==> src/rtl/start_pulse_gen.sv <==
// -----------------------------------------------------------------------------
// start_pulse_gen
//
// Multi-channel trigger-to-pulse generator. Each channel watches its trigger
// level for a selected edge. On that edge it emits a start pulse PULSE_W clk
// cycles wide. The channel then waits HOLDOFF cycles before it re-arms. Any
// edge that arrives while the channel is busy is dropped, and the drop is
// recorded in a sticky per-channel overrun flag.
//
// Parameters
//   CH           number of independent channels (>= 1)
//   PULSE_W      start pulse length in clk cycles (>= 1)
//   HOLDOFF      re-arm delay after the pulse ends, in clk cycles (>= 0)
//   SYNC_STAGES  flip-flop synchroniser depth on trig (0..3); 0 = trig is
//                already synchronous to clk
//
// Ports
//   clk          system clock, rising edge
//   reset        asynchronous, active-low reset
//   mode [1:0]   edge select shared by all channels:
//                00 rise, 01 fall, 10 both, 11 disabled
//   trig [CH]    per-channel trigger level
//   clr_overrun  synchronous clear of every overrun flag (a set in the
//                same cycle wins)
//   start [CH]   per-channel start pulse, decoded from registered state
//   busy [CH]    channel is in PULSE or HOLD
//   overrun [CH] sticky flag: an edge was dropped because the channel was busy
// -----------------------------------------------------------------------------
module start_pulse_gen #(
  parameter int CH          = 4,
  parameter int PULSE_W     = 1,
  parameter int HOLDOFF     = 0,
  parameter int SYNC_STAGES = 0
) (
  input  logic          clk,
  input  logic          reset,
  input  logic [1:0]    mode,
  input  logic [CH-1:0] trig,
  input  logic          clr_overrun,
  output logic [CH-1:0] start,
  output logic [CH-1:0] busy,
  output logic [CH-1:0] overrun
);

  // ---------------------------------------------------------------------------
  // Constants
  // ---------------------------------------------------------------------------
  localparam int CNT_MAX = (PULSE_W > HOLDOFF) ? PULSE_W : HOLDOFF;
  localparam int CW      = $clog2(CNT_MAX + 1);

  localparam logic [CW-1:0] PULSE_LAST = CW'(PULSE_W - 1);
  // HOLD is never entered when HOLDOFF is 0. The guard only keeps the
  // constant from going negative.
  localparam logic [CW-1:0] HOLD_LAST  = CW'((HOLDOFF > 0) ? HOLDOFF - 1 : 0);

  localparam logic [1:0] ST_IDLE  = 2'd0;
  localparam logic [1:0] ST_PULSE = 2'd1;
  localparam logic [1:0] ST_HOLD  = 2'd2;

  localparam logic [1:0] MODE_RISE = 2'b00;
  localparam logic [1:0] MODE_FALL = 2'b01;
  localparam logic [1:0] MODE_BOTH = 2'b10;

  // ---------------------------------------------------------------------------
  // Input synchroniser: ts is trig delayed by SYNC_STAGES flops.
  // ---------------------------------------------------------------------------
  logic [CH-1:0] ts;

  if (SYNC_STAGES == 0) begin : g_nosync
    assign ts = trig;
  end else begin : g_sync
    logic [CH-1:0] sync_q [SYNC_STAGES];

    // NOTE: every stage is reset to 0. This is a short flop chain and not a
    // RAM, so the reset costs nothing. It also means a trigger held high
    // through reset is seen as a fresh rising edge after release.
    always_ff @(posedge clk or negedge reset) begin
      if (!reset) begin
        for (int s = 0; s < SYNC_STAGES; s++) sync_q[s] <= '0;
      end else begin
        sync_q[0] <= trig;
        for (int s = 1; s < SYNC_STAGES; s++) sync_q[s] <= sync_q[s-1];
      end
    end

    assign ts = sync_q[SYNC_STAGES-1];
  end

  // ---------------------------------------------------------------------------
  // Edge detection. prev follows ts every cycle, whatever the channel state.
  // Its reset value of 0 keeps the old level-to-pulse behaviour when trig
  // is already high at reset release.
  // ---------------------------------------------------------------------------
  logic [CH-1:0] prev_q;

  // NOTE: non-blocking assignments for all clocked state. Every flop then
  // samples the values from before the edge, whatever the block order.
  always_ff @(posedge clk or negedge reset) begin
    if (!reset) prev_q <= '0;
    else        prev_q <= ts;
  end

  logic [CH-1:0] rise, fall, evt;

  always_comb begin
    rise = ts & ~prev_q;
    fall = ~ts & prev_q;
    case (mode)
      MODE_RISE: evt = rise;
      MODE_FALL: evt = fall;
      MODE_BOTH: evt = rise | fall;
      default:   evt = '0;   // 11: disabled, no events and no overruns
    endcase
  end

  // ---------------------------------------------------------------------------
  // Per-channel FSM: IDLE -> PULSE (PULSE_W cycles) -> HOLD (HOLDOFF cycles)
  // ---------------------------------------------------------------------------
  logic [1:0]    state_q [CH];
  logic [1:0]    state_d [CH];
  logic [CW-1:0] cnt_q   [CH];
  logic [CW-1:0] cnt_d   [CH];

  always_comb begin
    for (int i = 0; i < CH; i++) begin
      // NOTE: each path starts from "hold current value". This means no
      // branch can leave a signal unassigned and infer a latch.
      state_d[i] = state_q[i];
      cnt_d[i]   = cnt_q[i];
      case (state_q[i])
        ST_IDLE: begin
          if (evt[i]) begin
            state_d[i] = ST_PULSE;
            cnt_d[i]   = '0;
          end
        end
        ST_PULSE: begin
          if (cnt_q[i] == PULSE_LAST) begin
            cnt_d[i]   = '0;
            state_d[i] = (HOLDOFF > 0) ? ST_HOLD : ST_IDLE;
          end else begin
            cnt_d[i] = cnt_q[i] + CW'(1);
          end
        end
        ST_HOLD: begin
          if (cnt_q[i] == HOLD_LAST) begin
            cnt_d[i]   = '0;
            state_d[i] = ST_IDLE;
          end else begin
            cnt_d[i] = cnt_q[i] + CW'(1);
          end
        end
        default: begin
          state_d[i] = ST_IDLE;
          cnt_d[i]   = '0;
        end
      endcase
    end
  end

  always_ff @(posedge clk or negedge reset) begin
    if (!reset) begin
      for (int i = 0; i < CH; i++) begin
        state_q[i] <= ST_IDLE;
        cnt_q[i]   <= '0;
      end
    end else begin
      for (int i = 0; i < CH; i++) begin
        state_q[i] <= state_d[i];
        cnt_q[i]   <= cnt_d[i];
      end
    end
  end

  // ---------------------------------------------------------------------------
  // Outputs and sticky overrun
  // ---------------------------------------------------------------------------
  logic [CH-1:0] busy_int;

  always_comb begin
    for (int i = 0; i < CH; i++) begin
      start[i]    = (state_q[i] == ST_PULSE);
      busy_int[i] = (state_q[i] != ST_IDLE);
    end
  end

  assign busy = busy_int;

  // A dropped event is never queued. It only leaves a mark here. The set term
  // is ORed in after the clear, so a set in the same cycle as a clear wins.
  logic [CH-1:0] overrun_q;
  logic [CH-1:0] ovr_set;

  assign ovr_set = evt & busy_int;

  always_ff @(posedge clk or negedge reset) begin
    if (!reset) overrun_q <= '0;
    else        overrun_q <= (overrun_q & ~{CH{clr_overrun}}) | ovr_set;
  end

  assign overrun = overrun_q;

endmodule

==> config.mk <==
export PLATFORM = asap7
export DESIGN_NAME = start_pulse_gen
export DESIGN_NICKNAME = d
export VERILOG_FILES = /design/src/rtl/start_pulse_gen.sv
export SDC_FILE = /design/constraint.sdc
export NUM_CORES = 1
export LEC_CHECK = 0
export ABC_CLOCK_PERIOD_IN_PS = 675
export BUFFER_PORTS_ARGS = -buffer_cell BUFx2_ASAP7_75t_R
export CORE_AREA = 1 1 5.1 5.3
export CORNER = WC
export CTS_BUF_LIST = BUFx16f_ASAP7_75t_R
export CTS_CLUSTER_SIZE = 20
export DETAILED_ROUTE_END_ITERATION = 8
export DIE_AREA = 0 0 6.1 6.3
export GPL_ROUTABILITY_DRIVEN = 1
export GPL_TIMING_DRIVEN = 0
export PLACE_DENSITY = 0.79
export SLEW_MARGIN = 20
export SYNTH_ARGS = -nofsm -noshare
export SYNTH_HDL_FRONTEND = slang
export SYNTH_SLANG_ARGS = --single-unit
==> constraint.sdc <==
# times in ps, capacitances in fF
create_clock -name clk -period 675 [get_ports clk]
set_clock_uncertainty 5 [all_clocks]
set_input_delay 33.75 -clock clk [delete_from_list [all_inputs] [get_ports clk]]
set_output_delay 33.75 -clock clk [all_outputs]
set_load 3 [all_outputs]
---- After elaboration in Yosys (flattened, before gate mapping) ----
Cells that the tools add are included.
cells by class
  muxes and demuxes ....................... 25
  bitwise operators ....................... 9
  eq/ne operators ......................... 18
  add/sub/neg operators ................... 4
  reduce and logical (&&, ||, !) cells .... 17
operator list
  kind                                            number
  bitwise AND 4 bit                               4
  2-to-1 mux 2 bit                                8
  inequality test 2 bit (second input constant)   8
  case mux 2 bit (2 select lines)                 4
  inverter 4 bit                                  3
  case mux 4 bit (3 select lines)                 1
  == test 2 x 1 -> 1 bit (second input constant)  5
  == test 2 bit (second input constant)           5
  zero test 2 bit                                 5
  2-to-1 mux 1 bit                                8
  bitwise OR 4 bit                                2
  case mux 1 bit (2 select lines)                 4
  AND reduction 2 bit                             4
  nonzero test 2 bit                              4
  OR reduction 2 bit                              4
  adder 1 bit (second input constant)             4
storage, ports and cells
  input port bits ......................... 9
  flip-flop bits (word level) ............. 20
  output and inout port bits .............. 12
  logic and storage cells ................. 83

---- Logic depth before layout (Yosys ltp) ----
Gate-level depths: netlist of run 1.
  word-level depth ........................ 6
  gate-level depth with buffers ........... 4
  depth with buffers taken out ............ 4

---- Least setup slack after synthesis of run 1 ----
Ideal clock, no wire load.
  path type ............................... register to register
  start ................................... register prev_q[0]
  end ..................................... register overrun_q[0] (netlist: overrun[0])
  library setup time ...................... 40.2 ps
  buffers on the path ..................... 0
  period minus slack after synthesis ...... 282.9 ps
  stages on the path, launching flop included .. 4
  data required time ...................... 629.8 ps
  path slack .............................. 392.1 ps
  arrival time ............................ 237.6 ps
  cells stage by stage .................... DFFASRHQNx1 -> OR4x1 -> OA211x2 -> OAI22x1
between the ends
  longest elaborated chain between the ends .. 6
  elaborated cells between the ends (all ways) .. 7
  classes of those cells .................. 1 x mux; 6 x bitwise
ends and longest elaborated chain
  element                            RTL line  text
  start, declared                    94        logic [CH-1:0] prev_q;
  start signal, assigned             100       else prev_q <= ts;
  inverter 4 bit                     106       rise = ts & ~prev_q;
  bitwise AND 4 bit                  106
  bitwise OR 4 bit                   111       MODE_BOTH: evt = rise | fall;
  case mux 4 bit (3 select lines) *  108       case (mode)
  bitwise AND 4 bit *                194       assign ovr_set = evt & busy_int;
  bitwise OR 4 bit *                 198       else overrun_q <= (overrun_q & ~{CH{clr_overrun}}) | ovr_set;
  end signal, assigned               198
  end, declared                      191       logic [CH-1:0] overrun_q;
Every way passes the cells marked *; elsewhere a longest branch is shown, timed or not.
A chain may end at the register's enable or synchronous reset.

---- Final worst setup path of run 1 ----
Same ends and word-level chain as after synthesis.

==> results of run 1 <==
-- cell families (layout without fill, tap and decap cells) --
group,count (synthesis),in the layout
xor+xnor,1,1
compound gates,8,8
buf+inv,14,43
flops,12,12
other cells,1,12
simple gates,13,13
-- routing by layer --
layer	wire, um	part of all wire, %
M4	15	12
M2	43	34
M7	0	0
M6	0	0
M3	56	45
M5	9	7.2
-- layout make-up --
type                       instances  area, um^2
tap                               30       0.875
clock buffer                       3       0.962
fill                              96        4.49
sequential                        12        4.55
multi-input combinational         22        2.38
buffer                             4       0.292
tie                               12       0.525
inverter                          10       0.452
clock inverter                     1      0.0583
timing repair buffer              25        1.82
-- registers in the layout, indices dropped and copies added (netlist names) --
register and count:
prev_q 4, state_q 4, overrun 4
-- worst max-delay path, stage by stage (launching register included) --
cell	delay, ps
DFFASRHQNx1_ASAP7_75t_R	101
OR4x1_ASAP7_75t_R	63
OA211x2_ASAP7_75t_R	63
OAI22x1_ASAP7_75t_R	23
-- path summary, 6_finish.rpt --
check                                      from                   end  slack (ps)  cells after the start
hold reg to reg            overrun[3]$_DFF_PN0_  overrun[3]$_DFF_PN0_          78                      1
max in group asynchronous                 reset   prev_q[0]$_DFF_PN0_         637                      2
hold / removal                      clr_overrun  overrun[1]$_DFF_PN0_           7                      2
setup reg to reg            prev_q[0]$_DFF_PN0_  overrun[0]$_DFF_PN0_         386                      3
setup / recovery            prev_q[0]$_DFF_PN0_  overrun[0]$_DFF_PN0_         386                      3
min in group asynchronous                 reset   prev_q[2]$_DFF_PN0_           9                      2
-- metrics by stage --
step	cells	hold slack (ps)	setup WS (ps)
after floorplan	60	0.502	392
after global placement	110	41.0	388
after detailed placement	110	40.6	383
after CTS	119	7.44	385
after global routing	119	8.47	378
final	119	6.80	386
-- timing repair --
action,CTS,global route
hold endpoints to repair,16,0
endpoints found under the setup margin,0,0
hold buffers,5,0
-- cells in the final DEF, fill, tap and decap left out --
cell type                 n
XOR2x2_ASAP7_75t_R        1
INVx1_ASAP7_75t_R         9
OR4x1_ASAP7_75t_R         2
DFFASRHQNx1_ASAP7_75t_R  12
TIEHIx1_ASAP7_75t_R      12
BUFx2_ASAP7_75t_R        29
INVx2_ASAP7_75t_R         2
OA211x2_ASAP7_75t_R       1
NOR2x1_ASAP7_75t_R        7
BUFx16f_ASAP7_75t_R       3
AND3x1_ASAP7_75t_R        3
NAND2x1_ASAP7_75t_R       1
AOI21x1_ASAP7_75t_R       3
OAI22x1_ASAP7_75t_R       4
-- power groups by stage --
stage / clock network, W / registers, W / logic, W
after CTS: 0.0000321 / 0.0000139 / 0.00000830
after global routing: 0.0000326 / 0.0000140 / 0.00000865
final: 0.0000320 / 0.0000139 / 0.00000819
after detailed placement: 0 / 0.0000141 / 0.00000790
after global placement: 0 / 0.0000141 / 0.00000783
after floorplan: 0 / 0.0000140 / 0.00000484
==> impl_metrics.prom, run 1 <==
# TYPE chip_impl_metric gauge
chip_impl_info{name="run_status",value="finished, final reports clean"} 1
chip_impl_metric{name="setup_tns",unit="ps"} 0
chip_impl_metric{name="drt-wirelength-per-cell",unit="um"} 1.05
chip_impl_metric{name="synthAdderAreaFrac",unit="%"} 0
chip_impl_metric{name="chipWidth",unit="um"} 6.10
chip_impl_metric{name="antenna_cells_inserted",unit=""} 0
chip_impl_metric{name="hold_viol",unit=""} 0
chip_impl_metric{name="final_max_tran_viols",unit=""} 0
chip_impl_metric{name="synth-seq-area-share",unit="%"} 59.0
chip_impl_metric{name="grtUsageTotal",unit="%"} 4.69
chip_impl_metric{name="powerDensity",unit="mW/mm^2"} 4540
chip_impl_info{name="hold_class",value="input pin to register"} 1
chip_impl_metric{name="power.share.sequential",unit="%"} 25.7
chip_impl_metric{name="place_hpwl",unit="um"} 105
chip_impl_metric{name="largest_fanout_of_any_net_on_the_critical_path",unit=""} 3
chip_impl_metric{name="synth_compound_area_share",unit="%"} 13.6
chip_impl_metric{name="area.growth.synth_to_final",unit="%"} 54.4
chip_impl_info{name="yosys-top-cells-count",value="DFFASRHQNx1_ASAP7_75t_R (12), INVx1_ASAP7_75t_R (9), NOR2x1_ASAP7_75t_R (7)"} 1
chip_impl_metric{name="place_congestion",unit=""} 0.478
chip_impl_metric{name="grt_remaining_overflow",unit=""} 0
chip_impl_metric{name="deepest_clock_path_buffer_count",unit=""} 2
chip_impl_metric{name="detailed_place.area",unit="um^2"} 10.5
chip_impl_metric{name="synth.avg_cell_area",unit="um^2"} 0.157
chip_impl_metric{name="standard_cell_core_area",unit="um^2"} 16.4
chip_impl_metric{name="pin_count_of_the_biggest_net_entering_global_routing",unit=""} 13
chip_impl_info{name="synth.top_cells.by_area",value="DFFASRHQNx1_ASAP7_75t_R (59%), NOR2x1_ASAP7_75t_R (7.9%), OAI22x1_ASAP7_75t_R (7.6%)"} 1
chip_impl_metric{name="worstPathArrival",unit="ps"} 299
chip_impl_info{name="crit_path_start_kind",value="register"} 1
chip_impl_metric{name="cts_inserted_buffers",unit=""} 3
chip_impl_metric{name="clock_sinks",unit=""} 12
chip_impl_metric{name="design_power_total",unit="W"} 0.0000541
chip_impl_metric{name="insertion_delay_of_the_later_clocked_pin_in_the_worst_skew_pair",unit="ps"} 49
chip_impl_metric{name="worst_path_required",unit="ps"} 684
chip_impl_metric{name="groute.layer.m4.usage",unit="%"} 2.87
chip_impl_metric{name="postLayoutCoreUtil",unit="%"} 72.6
chip_impl_metric{name="asyncSetResetFlopFracSynth",unit="%"} 100
chip_impl_metric{name="grtUsagem3",unit="%"} 8.22
chip_impl_metric{name="worstMarginPinSlew",unit="ps"} 78.1
chip_impl_metric{name="synth_xor_area_share",unit="%"} 2.08
chip_impl_metric{name="drt_first_pass_iters",unit=""} 3
chip_impl_metric{name="max-slew-margin-rel",unit="%"} 75.6
chip_impl_info{name="synth_comb_area_leader",value="simple AND/OR/NAND/NOR gates"} 1
chip_impl_info{name="yosys_most_used_dff",value="DFFASRHQNx1_ASAP7_75t_R"} 1
chip_impl_metric{name="fp-row-count",unit=""} 15
chip_impl_metric{name="cts.repair_timing.setup_buffer_count",unit=""} 0
chip_impl_metric{name="grt_pass1_vias",unit=""} 535
chip_impl_metric{name="share_clk_of_total_power",unit="%"} 59.1
chip_impl_metric{name="drtAntennaViolNets",unit=""} 0
chip_impl_metric{name="largest_voltage_drop_on_the_vdd_net",unit="V"} 0.00173
chip_impl_metric{name="combPwrFrac",unit="%"} 15.1
chip_impl_info{name="synthMostInstantiatedCell",value="DFFASRHQNx1_ASAP7_75t_R"} 1
chip_impl_metric{name="initial_core_utilization",unit="%"} 47.0
chip_impl_info{name="grt.busiest_layer",value="M2"} 1
chip_impl_metric{name="wire_length_of_the_first_global_routing_pass",unit="um"} 223
chip_impl_metric{name="fp.dieArea",unit="um^2"} 38.4
chip_impl_info{name="clockRootBuffer",value="BUFx16f_ASAP7_75t_R"} 1
chip_impl_metric{name="netlist_instances",unit=""} 49
chip_impl_metric{name="post_cts_resized",unit=""} 0
chip_impl_metric{name="synth_top_area_share",unit="%"} 59.0
chip_impl_metric{name="synthesis_warning_total",unit=""} 1
chip_impl_metric{name="setup_viol_count_final",unit=""} 0
chip_impl_info{name="setup_repair_after_global_routing_missed_its_margin",value="false"} 1
chip_impl_metric{name="netSwitchingPower",unit="W"} 0.0000133
chip_impl_metric{name="finalCritPeriodShare",unit="%"} 42.9
chip_impl_metric{name="io_pins",unit=""} 21
chip_impl_metric{name="switching_share",unit="%"} 24.6
chip_impl_metric{name="port_buffers",unit=""} 20
chip_impl_metric{name="detail_route.vias_per_cell",unit=""} 4.56
chip_impl_metric{name="drv_cap",unit=""} 0
chip_impl_metric{name="initialDrtViolationCount",unit=""} 11
chip_impl_metric{name="synth_simple_gate_area_share",unit="%"} 15.1
chip_impl_info{name="crit_type",value="register to register"} 1
chip_impl_metric{name="final_period_minus_worst_setup_slack",unit="ps"} 289
chip_impl_metric{name="netlist_area_before_placement",unit="um^2"} 7.71
chip_impl_metric{name="routed_wirelength",unit="um"} 125
chip_impl_info{name="tritoncts",value="built"} 1
chip_impl_metric{name="path_clk_slew",unit="ps"} 12
chip_impl_info{name="timing.critical_path.to_type",value="register"} 1
chip_impl_metric{name="synth.distinct_cells",unit=""} 13
chip_impl_metric{name="vertical_extent_of_the_die",unit="um"} 6.30
chip_impl_metric{name="maximum_clock_frequency",unit="GHz"} 3.45
chip_impl_metric{name="route.vias.total",unit=""} 543
chip_impl_metric{name="htree_levels",unit=""} 1
chip_impl_info{name="synth_largest_area_cell",value="DFFASRHQNx1_ASAP7_75t_R"} 1
chip_impl_metric{name="drive_above_1_share",unit="%"} 40.4
chip_impl_metric{name="power.leakage",unit="nW"} 119
chip_impl_metric{name="final_design_area_no_fill",unit="um^2"} 11.9
chip_impl_metric{name="final_nets",unit=""} 99
chip_impl_metric{name="globalRoutem2Util",unit="%"} 8.59
chip_impl_metric{name="post-route-drc-count",unit=""} 0
chip_impl_metric{name="internal_power",unit="W"} 0.0000407
chip_impl_metric{name="synth-seq-cells",unit=""} 12
Note: power is estimated with default switching activity, not from simulation.
==> run 2, diff against run 1 <==
==> config.mk (replaced) <==
export PLATFORM = asap7
export DESIGN_NAME = start_pulse_gen
export DESIGN_NICKNAME = d
export VERILOG_FILES = /design/src/rtl/start_pulse_gen.sv
export SDC_FILE = /design/constraint.sdc
export NUM_CORES = 1
export LEC_CHECK = 0
export ABC_AREA = 1
export ABC_CLOCK_PERIOD_IN_PS = 290
export BUFFER_PORTS_ARGS = -buffer_cell BUFx2_ASAP7_75t_R
export CORE_UTILIZATION = 49
export CORNER = WC
export CTS_BUF_LIST = BUFx16f_ASAP7_75t_R
export CTS_CLUSTER_SIZE = 20
export DETAILED_ROUTE_END_ITERATION = 8
export GPL_ROUTABILITY_DRIVEN = 1
export GPL_TIMING_DRIVEN = 0
export PLACE_DENSITY = 0.81
export SLEW_MARGIN = 20
export SYNTH_ARGS = -nofsm -noshare
export SYNTH_HDL_FRONTEND = slang
export SYNTH_SLANG_ARGS = --single-unit
==> constraint.sdc (replaced) <==
# times in ps, capacitances in fF
create_clock -name clk -period 290 [get_ports clk]
set_clock_uncertainty 5 [all_clocks]
set_input_delay 14.5 -clock clk [delete_from_list [all_inputs] [get_ports clk]]
set_output_delay 14.5 -clock clk [all_outputs]
set_load 3 [all_outputs]
==> impl_metrics.prom, run 2 <==
# TYPE chip_impl_metric gauge
chip_impl_info{name="run_status",value="finished, final reports clean"} 1
chip_impl_metric{name="drtAntennaViolNets",unit=""} 0
chip_impl_metric{name="drive_above_1_share",unit="%"} 51.0
chip_impl_info{name="crit_top_cell",value="BUFx2_ASAP7_75t_R"} 1
chip_impl_metric{name="worstMarginPinSlew",unit="ps"} 81.8
chip_impl_metric{name="m3_length",unit="um"} 71
chip_impl_info{name="timing.critical_path.to_type",value="output port"} 1
chip_impl_metric{name="sequential_cell_area",unit="um^2"} 4.55
chip_impl_info{name="timing.hold.worst_endpoint",value="overrun[1]$_DFF_PN0_"} 1
chip_impl_metric{name="place_hpwl",unit="um"} 106
chip_impl_metric{name="chipWidth",unit="um"} 6.12
chip_impl_metric{name="drt-m2-wl",unit="um"} 46
chip_impl_metric{name="post-route-drc-count",unit=""} 0
chip_impl_metric{name="min_delay_path_depth",unit=""} 4
chip_impl_metric{name="worst_path_required",unit="ps"} 271
chip_impl_metric{name="fp.dieArea",unit="um^2"} 37.5
chip_impl_metric{name="vertical_extent_of_the_die",unit="um"} 6.12
chip_impl_info{name="crit_type",value="register to output port"} 1
chip_impl_metric{name="drt-wirelength-per-cell",unit="um"} 1.13
chip_impl_metric{name="asyncSetResetFlopFracSynth",unit="%"} 100
chip_impl_metric{name="detail_route.vias_per_cell",unit=""} 4.57
chip_impl_metric{name="path_clk_slew",unit="ps"} 12
chip_impl_metric{name="drv_cap",unit=""} 0
chip_impl_metric{name="synth_top_area_share",unit="%"} 54.6
chip_impl_info{name="path_delay_family",value="buffers and inverters"} 1
chip_impl_metric{name="reg2regPathDepth",unit=""} 3
chip_impl_metric{name="pin_count_of_the_biggest_net_entering_global_routing",unit=""} 13
chip_impl_info{name="yosys_most_used_dff",value="DFFASRHQNx1_ASAP7_75t_R"} 1
chip_impl_metric{name="detailroute.wirelength.m4",unit="um"} 17
chip_impl_metric{name="port_buffers",unit=""} 20
chip_impl_metric{name="synth-seq-area-share",unit="%"} 54.6
chip_impl_info{name="critical_path.cell_chain",value="INVx1 -> BUFx2 -> BUFx2"} 1
chip_impl_metric{name="design_power_total",unit="W"} 0.000128
chip_impl_metric{name="maximum_clock_frequency",unit="GHz"} 3.86
chip_impl_info{name="layout.cells.most_common",value="BUFx2_ASAP7_75t_R"} 1
chip_impl_info{name="cpMaxStageDelayCell",value="DFFASRHQNx1_ASAP7_75t_R"} 1
chip_impl_metric{name="worstPathArrival",unit="ps"} 240
chip_impl_metric{name="synthesis_warning_total",unit=""} 1
chip_impl_metric{name="routed_wirelength",unit="um"} 144
chip_impl_metric{name="fin_hold_ws",unit="ps"} 9.97
chip_impl_metric{name="initialDrtViolationCount",unit=""} 0
chip_impl_info{name="tritoncts",value="built"} 1
chip_impl_metric{name="initial_core_utilization",unit="%"} 54.4
chip_impl_metric{name="final_max_tran_viols",unit=""} 0
chip_impl_metric{name="detailed_place.area",unit="um^2"} 11.1
chip_impl_metric{name="drt_first_pass_iters",unit=""} 1
chip_impl_metric{name="netlist_instances",unit=""} 55
chip_impl_metric{name="clock_sinks",unit=""} 12
chip_impl_metric{name="netlist_area_before_placement",unit="um^2"} 8.33
chip_impl_metric{name="place_congestion",unit=""} 0.475
chip_impl_metric{name="synth.distinct_cells",unit=""} 12
chip_impl_metric{name="reg2reg_setup_slack",unit="ps"} 47
chip_impl_metric{name="worst_path_largest_cell_delay",unit="ps"} 90
chip_impl_info{name="crit_path_start_kind",value="register"} 1
chip_impl_metric{name="largest_voltage_drop_on_the_vdd_net",unit="V"} 0.00328
chip_impl_info{name="setup_repair_after_global_routing_missed_its_margin",value="false"} 1
chip_impl_metric{name="standard_cell_core_area",unit="um^2"} 15.3
chip_impl_metric{name="max-slew-margin-rel",unit="%"} 74.4
chip_impl_metric{name="synth-seq-cells",unit=""} 12
chip_impl_info{name="yosys-top-cells-count",value="DFFASRHQNx1_ASAP7_75t_R (12), INVx1_ASAP7_75t_R (8), INVx2_ASAP7_75t_R (5)"} 1
chip_impl_metric{name="io_pins",unit=""} 21
chip_impl_metric{name="finalCritPeriodShare",unit="%"} 89.4
chip_impl_metric{name="postLayoutCoreUtil",unit="%"} 83.8
chip_impl_metric{name="grtUsageTotal",unit="%"} 5.46
chip_impl_info{name="layout_common_cells",value="BUFx2_ASAP7_75t_R (34), DFFASRHQNx1_ASAP7_75t_R (12), TIEHIx1_ASAP7_75t_R (12)"} 1
chip_impl_metric{name="grt_remaining_overflow",unit=""} 0
chip_impl_metric{name="cp_num_buf_inv",unit=""} 3
chip_impl_metric{name="grt_pass1_vias",unit=""} 607
chip_impl_metric{name="final_design_area_no_fill",unit="um^2"} 12.8
chip_impl_metric{name="area.growth.synth_to_final",unit="%"} 54.1
chip_impl_metric{name="antenna_cells_inserted",unit=""} 0
chip_impl_metric{name="cts_inserted_buffers",unit=""} 3
chip_impl_info{name="hold_class",value="input pin to register"} 1
chip_impl_metric{name="setup_viol_count_final",unit=""} 0
chip_impl_metric{name="setup_tns",unit="ps"} 0
chip_impl_metric{name="multiInputGateArea",unit="um^2"} 2.80
chip_impl_metric{name="final_period_minus_worst_setup_slack",unit="ps"} 259
chip_impl_metric{name="cts.repair_timing.setup_buffer_count",unit=""} 0
chip_impl_info{name="clockRootBuffer",value="BUFx16f_ASAP7_75t_R"} 1
chip_impl_info{name="worst_flop_to_flop_path_endpoint",value="state_q[0]$_DFFE_PN0P_"} 1
chip_impl_metric{name="insertion_delay_of_the_later_clocked_pin_in_the_worst_skew_pair",unit="ps"} 48
chip_impl_metric{name="fill_cells",unit=""} 66
chip_impl_info{name="hold_path.startpoint",value="clr_overrun"} 1
chip_impl_metric{name="power.leakage",unit="nW"} 135
chip_impl_metric{name="largest_fanout_of_any_net_on_the_critical_path",unit=""} 3
chip_impl_metric{name="route.vias.total",unit=""} 585
chip_impl_metric{name="fp-row-count",unit=""} 14
chip_impl_metric{name="synth.avg_cell_area",unit="um^2"} 0.151
chip_impl_metric{name="final_nets",unit=""} 110
chip_impl_metric{name="deepest_clock_path_buffer_count",unit=""} 2
chip_impl_metric{name="powerDensity",unit="mW/mm^2"} 9940
chip_impl_info{name="synth_largest_area_cell",value="DFFASRHQNx1_ASAP7_75t_R"} 1
chip_impl_metric{name="hold_viol",unit=""} 0
chip_impl_metric{name="htree_levels",unit=""} 1
chip_impl_info{name="synth.top_cells.by_area",value="DFFASRHQNx1_ASAP7_75t_R (55%), NAND3x1_ASAP7_75t_R (7.7%), AOI21x1_ASAP7_75t_R (5.6%)"} 1
chip_impl_metric{name="wire_length_of_the_first_global_routing_pass",unit="um"} 238
chip_impl_info{name="reg2reg_from",value="prev_q[3]$_DFF_PN0_"} 1
chip_impl_info{name="synthMostInstantiatedCell",value="DFFASRHQNx1_ASAP7_75t_R"} 1
-- run 2: worst min-delay path, stage by stage --
cell	delay, ps
BUFx2_ASAP7_75t_R	27
NOR2x1_ASAP7_75t_R	18
AOI21x1_ASAP7_75t_R	15
INVx2_ASAP7_75t_R	9
-- run 2: worst max-delay path by stage --
stage,cells past startpoint,slack (ps),start,to
6_report,3,31,state_q[2]$_DFFE_PN0P_,start[2]
5_1_grt,3,22,state_q[2]$_DFFE_PN0P_,start[2]
4_1_cts,3,30,state_q[4]$_DFFE_PN0P_,start[1]
3_5_place_dp,3,50,prev_q[0]$_DFF_PN0_,state_q[6]$_DFFE_PN0P_
3_3_place_gp,3,55,prev_q[0]$_DFF_PN0_,state_q[6]$_DFFE_PN0P_
2_1_floorplan,3,60,prev_q[3]$_DFF_PN0_,state_q[0]$_DFFE_PN0P_
-- run 2: area by class of cell --
| type | count | share of cell area (%) |
|---|---|---|
| Buffer | 4 | 2.27 |
| Clock inverter | 1 | 0.455 |
| Inverter | 13 | 5.00 |
| Tie cell | 12 | 4.09 |
| Tap cell | 28 | 6.36 |
| Multi-Input combinational cell | 25 | 21.8 |
| Sequential cell | 12 | 35.5 |
| Timing Repair Buffer | 30 | 17.0 |
| Clock buffer | 3 | 7.50 |
-- run 2: cells by family after synthesis --
family | synth area share, %
compound gates | 11.2
xor+xnor | 2.10
buf+inv | 11.2
flops | 54.6
other cells | 0.525
simple gates | 20.3
-- run 2: timing repair --
action	4_1_cts	5_1_grt
hold buffers	10	0
hold endpoints to repair	16	0
gates resized for setup	0	0
-- run 2: power by group --
group          internal (W)  leakage [nW]  switching [W]
clock network     0.0000564          21.9      0.0000171
registers         0.0000305          26.0     0.00000167
logic            0.00000937          87.3      0.0000123
total             0.0000963           135      0.0000311
-- run 2: layer usage --
layer,up-vias,share of wire [%],GRT usage [%]
M7,-,0,0
M4,15,12,4.01
M5,0,6.3,3.16
M2,301,32,8.75
M1,235,-,-
M6,0,0,0
M3,34,49,11.2
-- run 2: metrics by stage --
stage / setup WS (ps) / std cells
finish: 30.8 / 128
global route: 21.8 / 128
CTS: 29.9 / 128
detailed placement: 49.5 / 114
global placement: 54.5 / 114
floorplan: 60.2 / 66
==> run 3, diff against run 2 <==
--- a/config.mk
+++ b/config.mk
@@ -8,14 +8,15 @@
 export ABC_AREA = 1
 export ABC_CLOCK_PERIOD_IN_PS = 290
 export BUFFER_PORTS_ARGS = -buffer_cell BUFx2_ASAP7_75t_R
-export CORE_UTILIZATION = 49
+export CORE_ASPECT_RATIO = 1.2
+export CORE_UTILIZATION = 40
 export CORNER = WC
 export CTS_BUF_LIST = BUFx16f_ASAP7_75t_R
 export CTS_CLUSTER_SIZE = 20
 export DETAILED_ROUTE_END_ITERATION = 8
 export GPL_ROUTABILITY_DRIVEN = 1
 export GPL_TIMING_DRIVEN = 0
-export PLACE_DENSITY = 0.81
+export PLACE_DENSITY = 0.72
 export SLEW_MARGIN = 20
 export SYNTH_ARGS = -nofsm -noshare
 export SYNTH_HDL_FRONTEND = slang
==> impl_metrics.prom, run 3 (synthesis gave the netlist of run 2 again) <==
# TYPE chip_impl_metric gauge
chip_impl_metric{name="initial_core_utilization",unit="%"} 41.7
chip_impl_info{name="crit_top_cell",value="BUFx2_ASAP7_75t_R"} 1
chip_impl_metric{name="final_nets",unit=""} 110
chip_impl_metric{name="antenna_cells_inserted",unit=""} 0
chip_impl_metric{name="drt-wirelength-per-cell",unit="um"} 0.985
chip_impl_metric{name="vertical_extent_of_the_die",unit="um"} 7.00
chip_impl_metric{name="cts_inserted_buffers",unit=""} 3
chip_impl_metric{name="final_period_minus_worst_setup_slack",unit="ps"} 258
chip_impl_metric{name="groute.layer.m4.usage",unit="%"} 1.86
chip_impl_metric{name="cts_hold_buffers",unit=""} 10
chip_impl_metric{name="worst_path_required",unit="ps"} 271
chip_impl_info{name="tritoncts",value="built"} 1
chip_impl_info{name="crit_path_start_kind",value="register"} 1
chip_impl_metric{name="post-route-drc-count",unit=""} 0
chip_impl_metric{name="port_buffers",unit=""} 20
chip_impl_metric{name="worst_path_largest_cell_delay",unit="ps"} 89
chip_impl_metric{name="detail_route.vias_per_cell",unit=""} 4.18
chip_impl_info{name="hold_class",value="input pin to register"} 1
chip_impl_info{name="run_status",value="finished, final reports clean"} 1
chip_impl_metric{name="maximum_clock_frequency",unit="GHz"} 3.88
chip_impl_metric{name="fin_cells",unit=""} 136
chip_impl_metric{name="final_max_tran_viols",unit=""} 0
chip_impl_metric{name="drt-m2-wl",unit="um"} 38
chip_impl_metric{name="placedCellCount",unit=""} 122
chip_impl_metric{name="area.growth.synth_to_final",unit="%"} 56.9
chip_impl_info{name="path_delay_family",value="buffers and inverters"} 1
chip_impl_metric{name="chipWidth",unit="um"} 6.16
chip_impl_info{name="reg2reg_from",value="prev_q[2]$_DFF_PN0_"} 1
chip_impl_info{name="clockRootBuffer",value="BUFx16f_ASAP7_75t_R"} 1
chip_impl_metric{name="detailroute.wirelength.m4",unit="um"} 13
chip_impl_metric{name="cts.repair_timing.setup_buffer_count",unit=""} 0
chip_impl_metric{name="m3_length",unit="um"} 68
chip_impl_metric{name="power.leakage",unit="nW"} 135
chip_impl_metric{name="route.vias.total",unit=""} 568
chip_impl_metric{name="powerDensity",unit="mW/mm^2"} 9760
chip_impl_info{name="critical_path.cell_chain",value="INVx1 -> BUFx2 -> BUFx2"} 1
chip_impl_metric{name="fp.dieArea",unit="um^2"} 43.1
chip_impl_metric{name="setup_tns",unit="ps"} 0
chip_impl_metric{name="place_hpwl",unit="um"} 110
chip_impl_metric{name="largest_fanout_of_any_net_on_the_critical_path",unit=""} 3
chip_impl_info{name="worst_setup_path_startpoint",value="state_q[2]$_DFFE_PN0P_"} 1
chip_impl_metric{name="insertion_delay_of_the_later_clocked_pin_in_the_worst_skew_pair",unit="ps"} 48
chip_impl_metric{name="worstMarginPinSlew",unit="ps"} 78.2
chip_impl_info{name="grt.busiest_layer",value="M3"} 1
chip_impl_metric{name="io_pins",unit=""} 21
chip_impl_metric{name="deepest_clock_path_buffer_count",unit=""} 2
chip_impl_metric{name="pin_count_of_the_biggest_net_entering_global_routing",unit=""} 13
chip_impl_metric{name="drive_above_1_share",unit="%"} 51.0
chip_impl_metric{name="initialDrtViolationCount",unit=""} 5
chip_impl_metric{name="finalCritPeriodShare",unit="%"} 89.0
chip_impl_metric{name="detailed_place.area",unit="um^2"} 11.3
chip_impl_metric{name="worstPathArrival",unit="ps"} 238
chip_impl_metric{name="grtUsagem3",unit="%"} 8.69
chip_impl_metric{name="fill_cells",unit=""} 108
chip_impl_metric{name="grtUsageTotal",unit="%"} 4.54
chip_impl_info{name="layout_common_cells",value="BUFx2_ASAP7_75t_R (34), DFFASRHQNx1_ASAP7_75t_R (12), TIEHIx1_ASAP7_75t_R (12)"} 1
chip_impl_metric{name="routed_wirelength",unit="um"} 134
chip_impl_metric{name="max-slew-margin-rel",unit="%"} 75.6
chip_impl_metric{name="largest_voltage_drop_on_the_vdd_net",unit="V"} 0.00438
chip_impl_metric{name="final_design_area_no_fill",unit="um^2"} 13.1
chip_impl_metric{name="design_power_total",unit="W"} 0.000127
chip_impl_metric{name="grt_remaining_overflow",unit=""} 0
chip_impl_metric{name="setup_viol_count_final",unit=""} 0
chip_impl_metric{name="fp-row-count",unit=""} 18
chip_impl_metric{name="post_cts_resized",unit=""} 0
chip_impl_metric{name="wire_length_of_the_first_global_routing_pass",unit="um"} 231
chip_impl_metric{name="dpl_worst_slack",unit="ps"} 52.9
chip_impl_metric{name="drv_cap",unit=""} 0
chip_impl_metric{name="standard_cell_core_area",unit="um^2"} 19.9
chip_impl_info{name="cpMaxStageDelayCell",value="DFFASRHQNx1_ASAP7_75t_R"} 1
chip_impl_info{name="setup_repair_after_global_routing_missed_its_margin",value="false"} 1
chip_impl_metric{name="globalRoutem2Util",unit="%"} 7.60
chip_impl_metric{name="clock_sinks",unit=""} 12
chip_impl_info{name="layout.cells.most_common",value="BUFx2_ASAP7_75t_R"} 1
chip_impl_metric{name="setup_slack",unit="ps"} 32.0
chip_impl_info{name="crit_type",value="register to output port"} 1
chip_impl_metric{name="cp_num_buf_inv",unit=""} 3
chip_impl_metric{name="hold_viol",unit=""} 0
chip_impl_metric{name="grt_pass1_vias",unit=""} 597
chip_impl_info{name="hold_path.startpoint",value="clr_overrun"} 1
chip_impl_metric{name="htree_levels",unit=""} 1
chip_impl_metric{name="place_congestion",unit=""} 0.474
chip_impl_metric{name="drtAntennaViolNets",unit=""} 0
chip_impl_info{name="timing.critical_path.to_type",value="output port"} 1
chip_impl_metric{name="path_clk_slew",unit="ps"} 12
chip_impl_metric{name="drt_first_pass_iters",unit=""} 2
-- run 3: final timing paths --
kind / to / slack (ps) / cells after the start
max in group asynchronous: prev_q[2]$_DFF_PN0_ / 247 / 3
min reg2reg: state_q[0]$_DFFE_PN0P_ / 97 / 1
max reg2reg: state_q[2]$_DFFE_PN0P_ / 50 / 3
max: start[2] / 32 / 3
min in group asynchronous: state_q[2]$_DFFE_PN0P_ / 12 / 3
min: overrun[1]$_DFF_PN0_ / 11 / 4
-- run 3: through the flow --
step / hold WS [ps] / util, %
floorplan: -18.7 / -
global placement: 21.2 / 56.7
detailed placement: 20.7 / 56.7
CTS: 11.2 / 65.5
global route: 13.7 / 65.5
finish: 11.1 / 65.5
-- run 3: power by group --
part / internal [W] / leakage, nW / switching (W)
clock: 0.0000564 / 21.9 / 0.0000172
sequential: 0.0000305 / 26.0 / 0.00000167
combinational: 0.00000937 / 87.3 / 0.0000121
total: 0.0000963 / 135 / 0.0000310
-- run 3: worst register-to-register path, stage by stage, from the launching register on --
cell and delay [ps]:
DFFASRHQNx1_ASAP7_75t_R 97, OR2x2_ASAP7_75t_R 47, OAI21x1_ASAP7_75t_R 25, AND2x2_ASAP7_75t_R 36
-- run 3: per-layer routing --
layer	share of wire [%]	vias up
M2	28	282
M6	0	0
M4	9.7	17
M3	51	34
M5	10	0
M7	0	-
M1	-	235
-- run 3: layout make-up --
cell class	instances	area (um^2)	area share, %
flip-flops and latches	12	4.55	34.8
tie cells	12	0.525	4.02
repair buffers	30	2.19	16.7
clock buffers	3	0.962	7.37
plain buffers	4	0.292	2.23
well taps	36	1.05	8.04
inverters	13	0.642	4.91
clock inverters	1	0.0583	0.446
multi-input cells	25	2.80	21.4
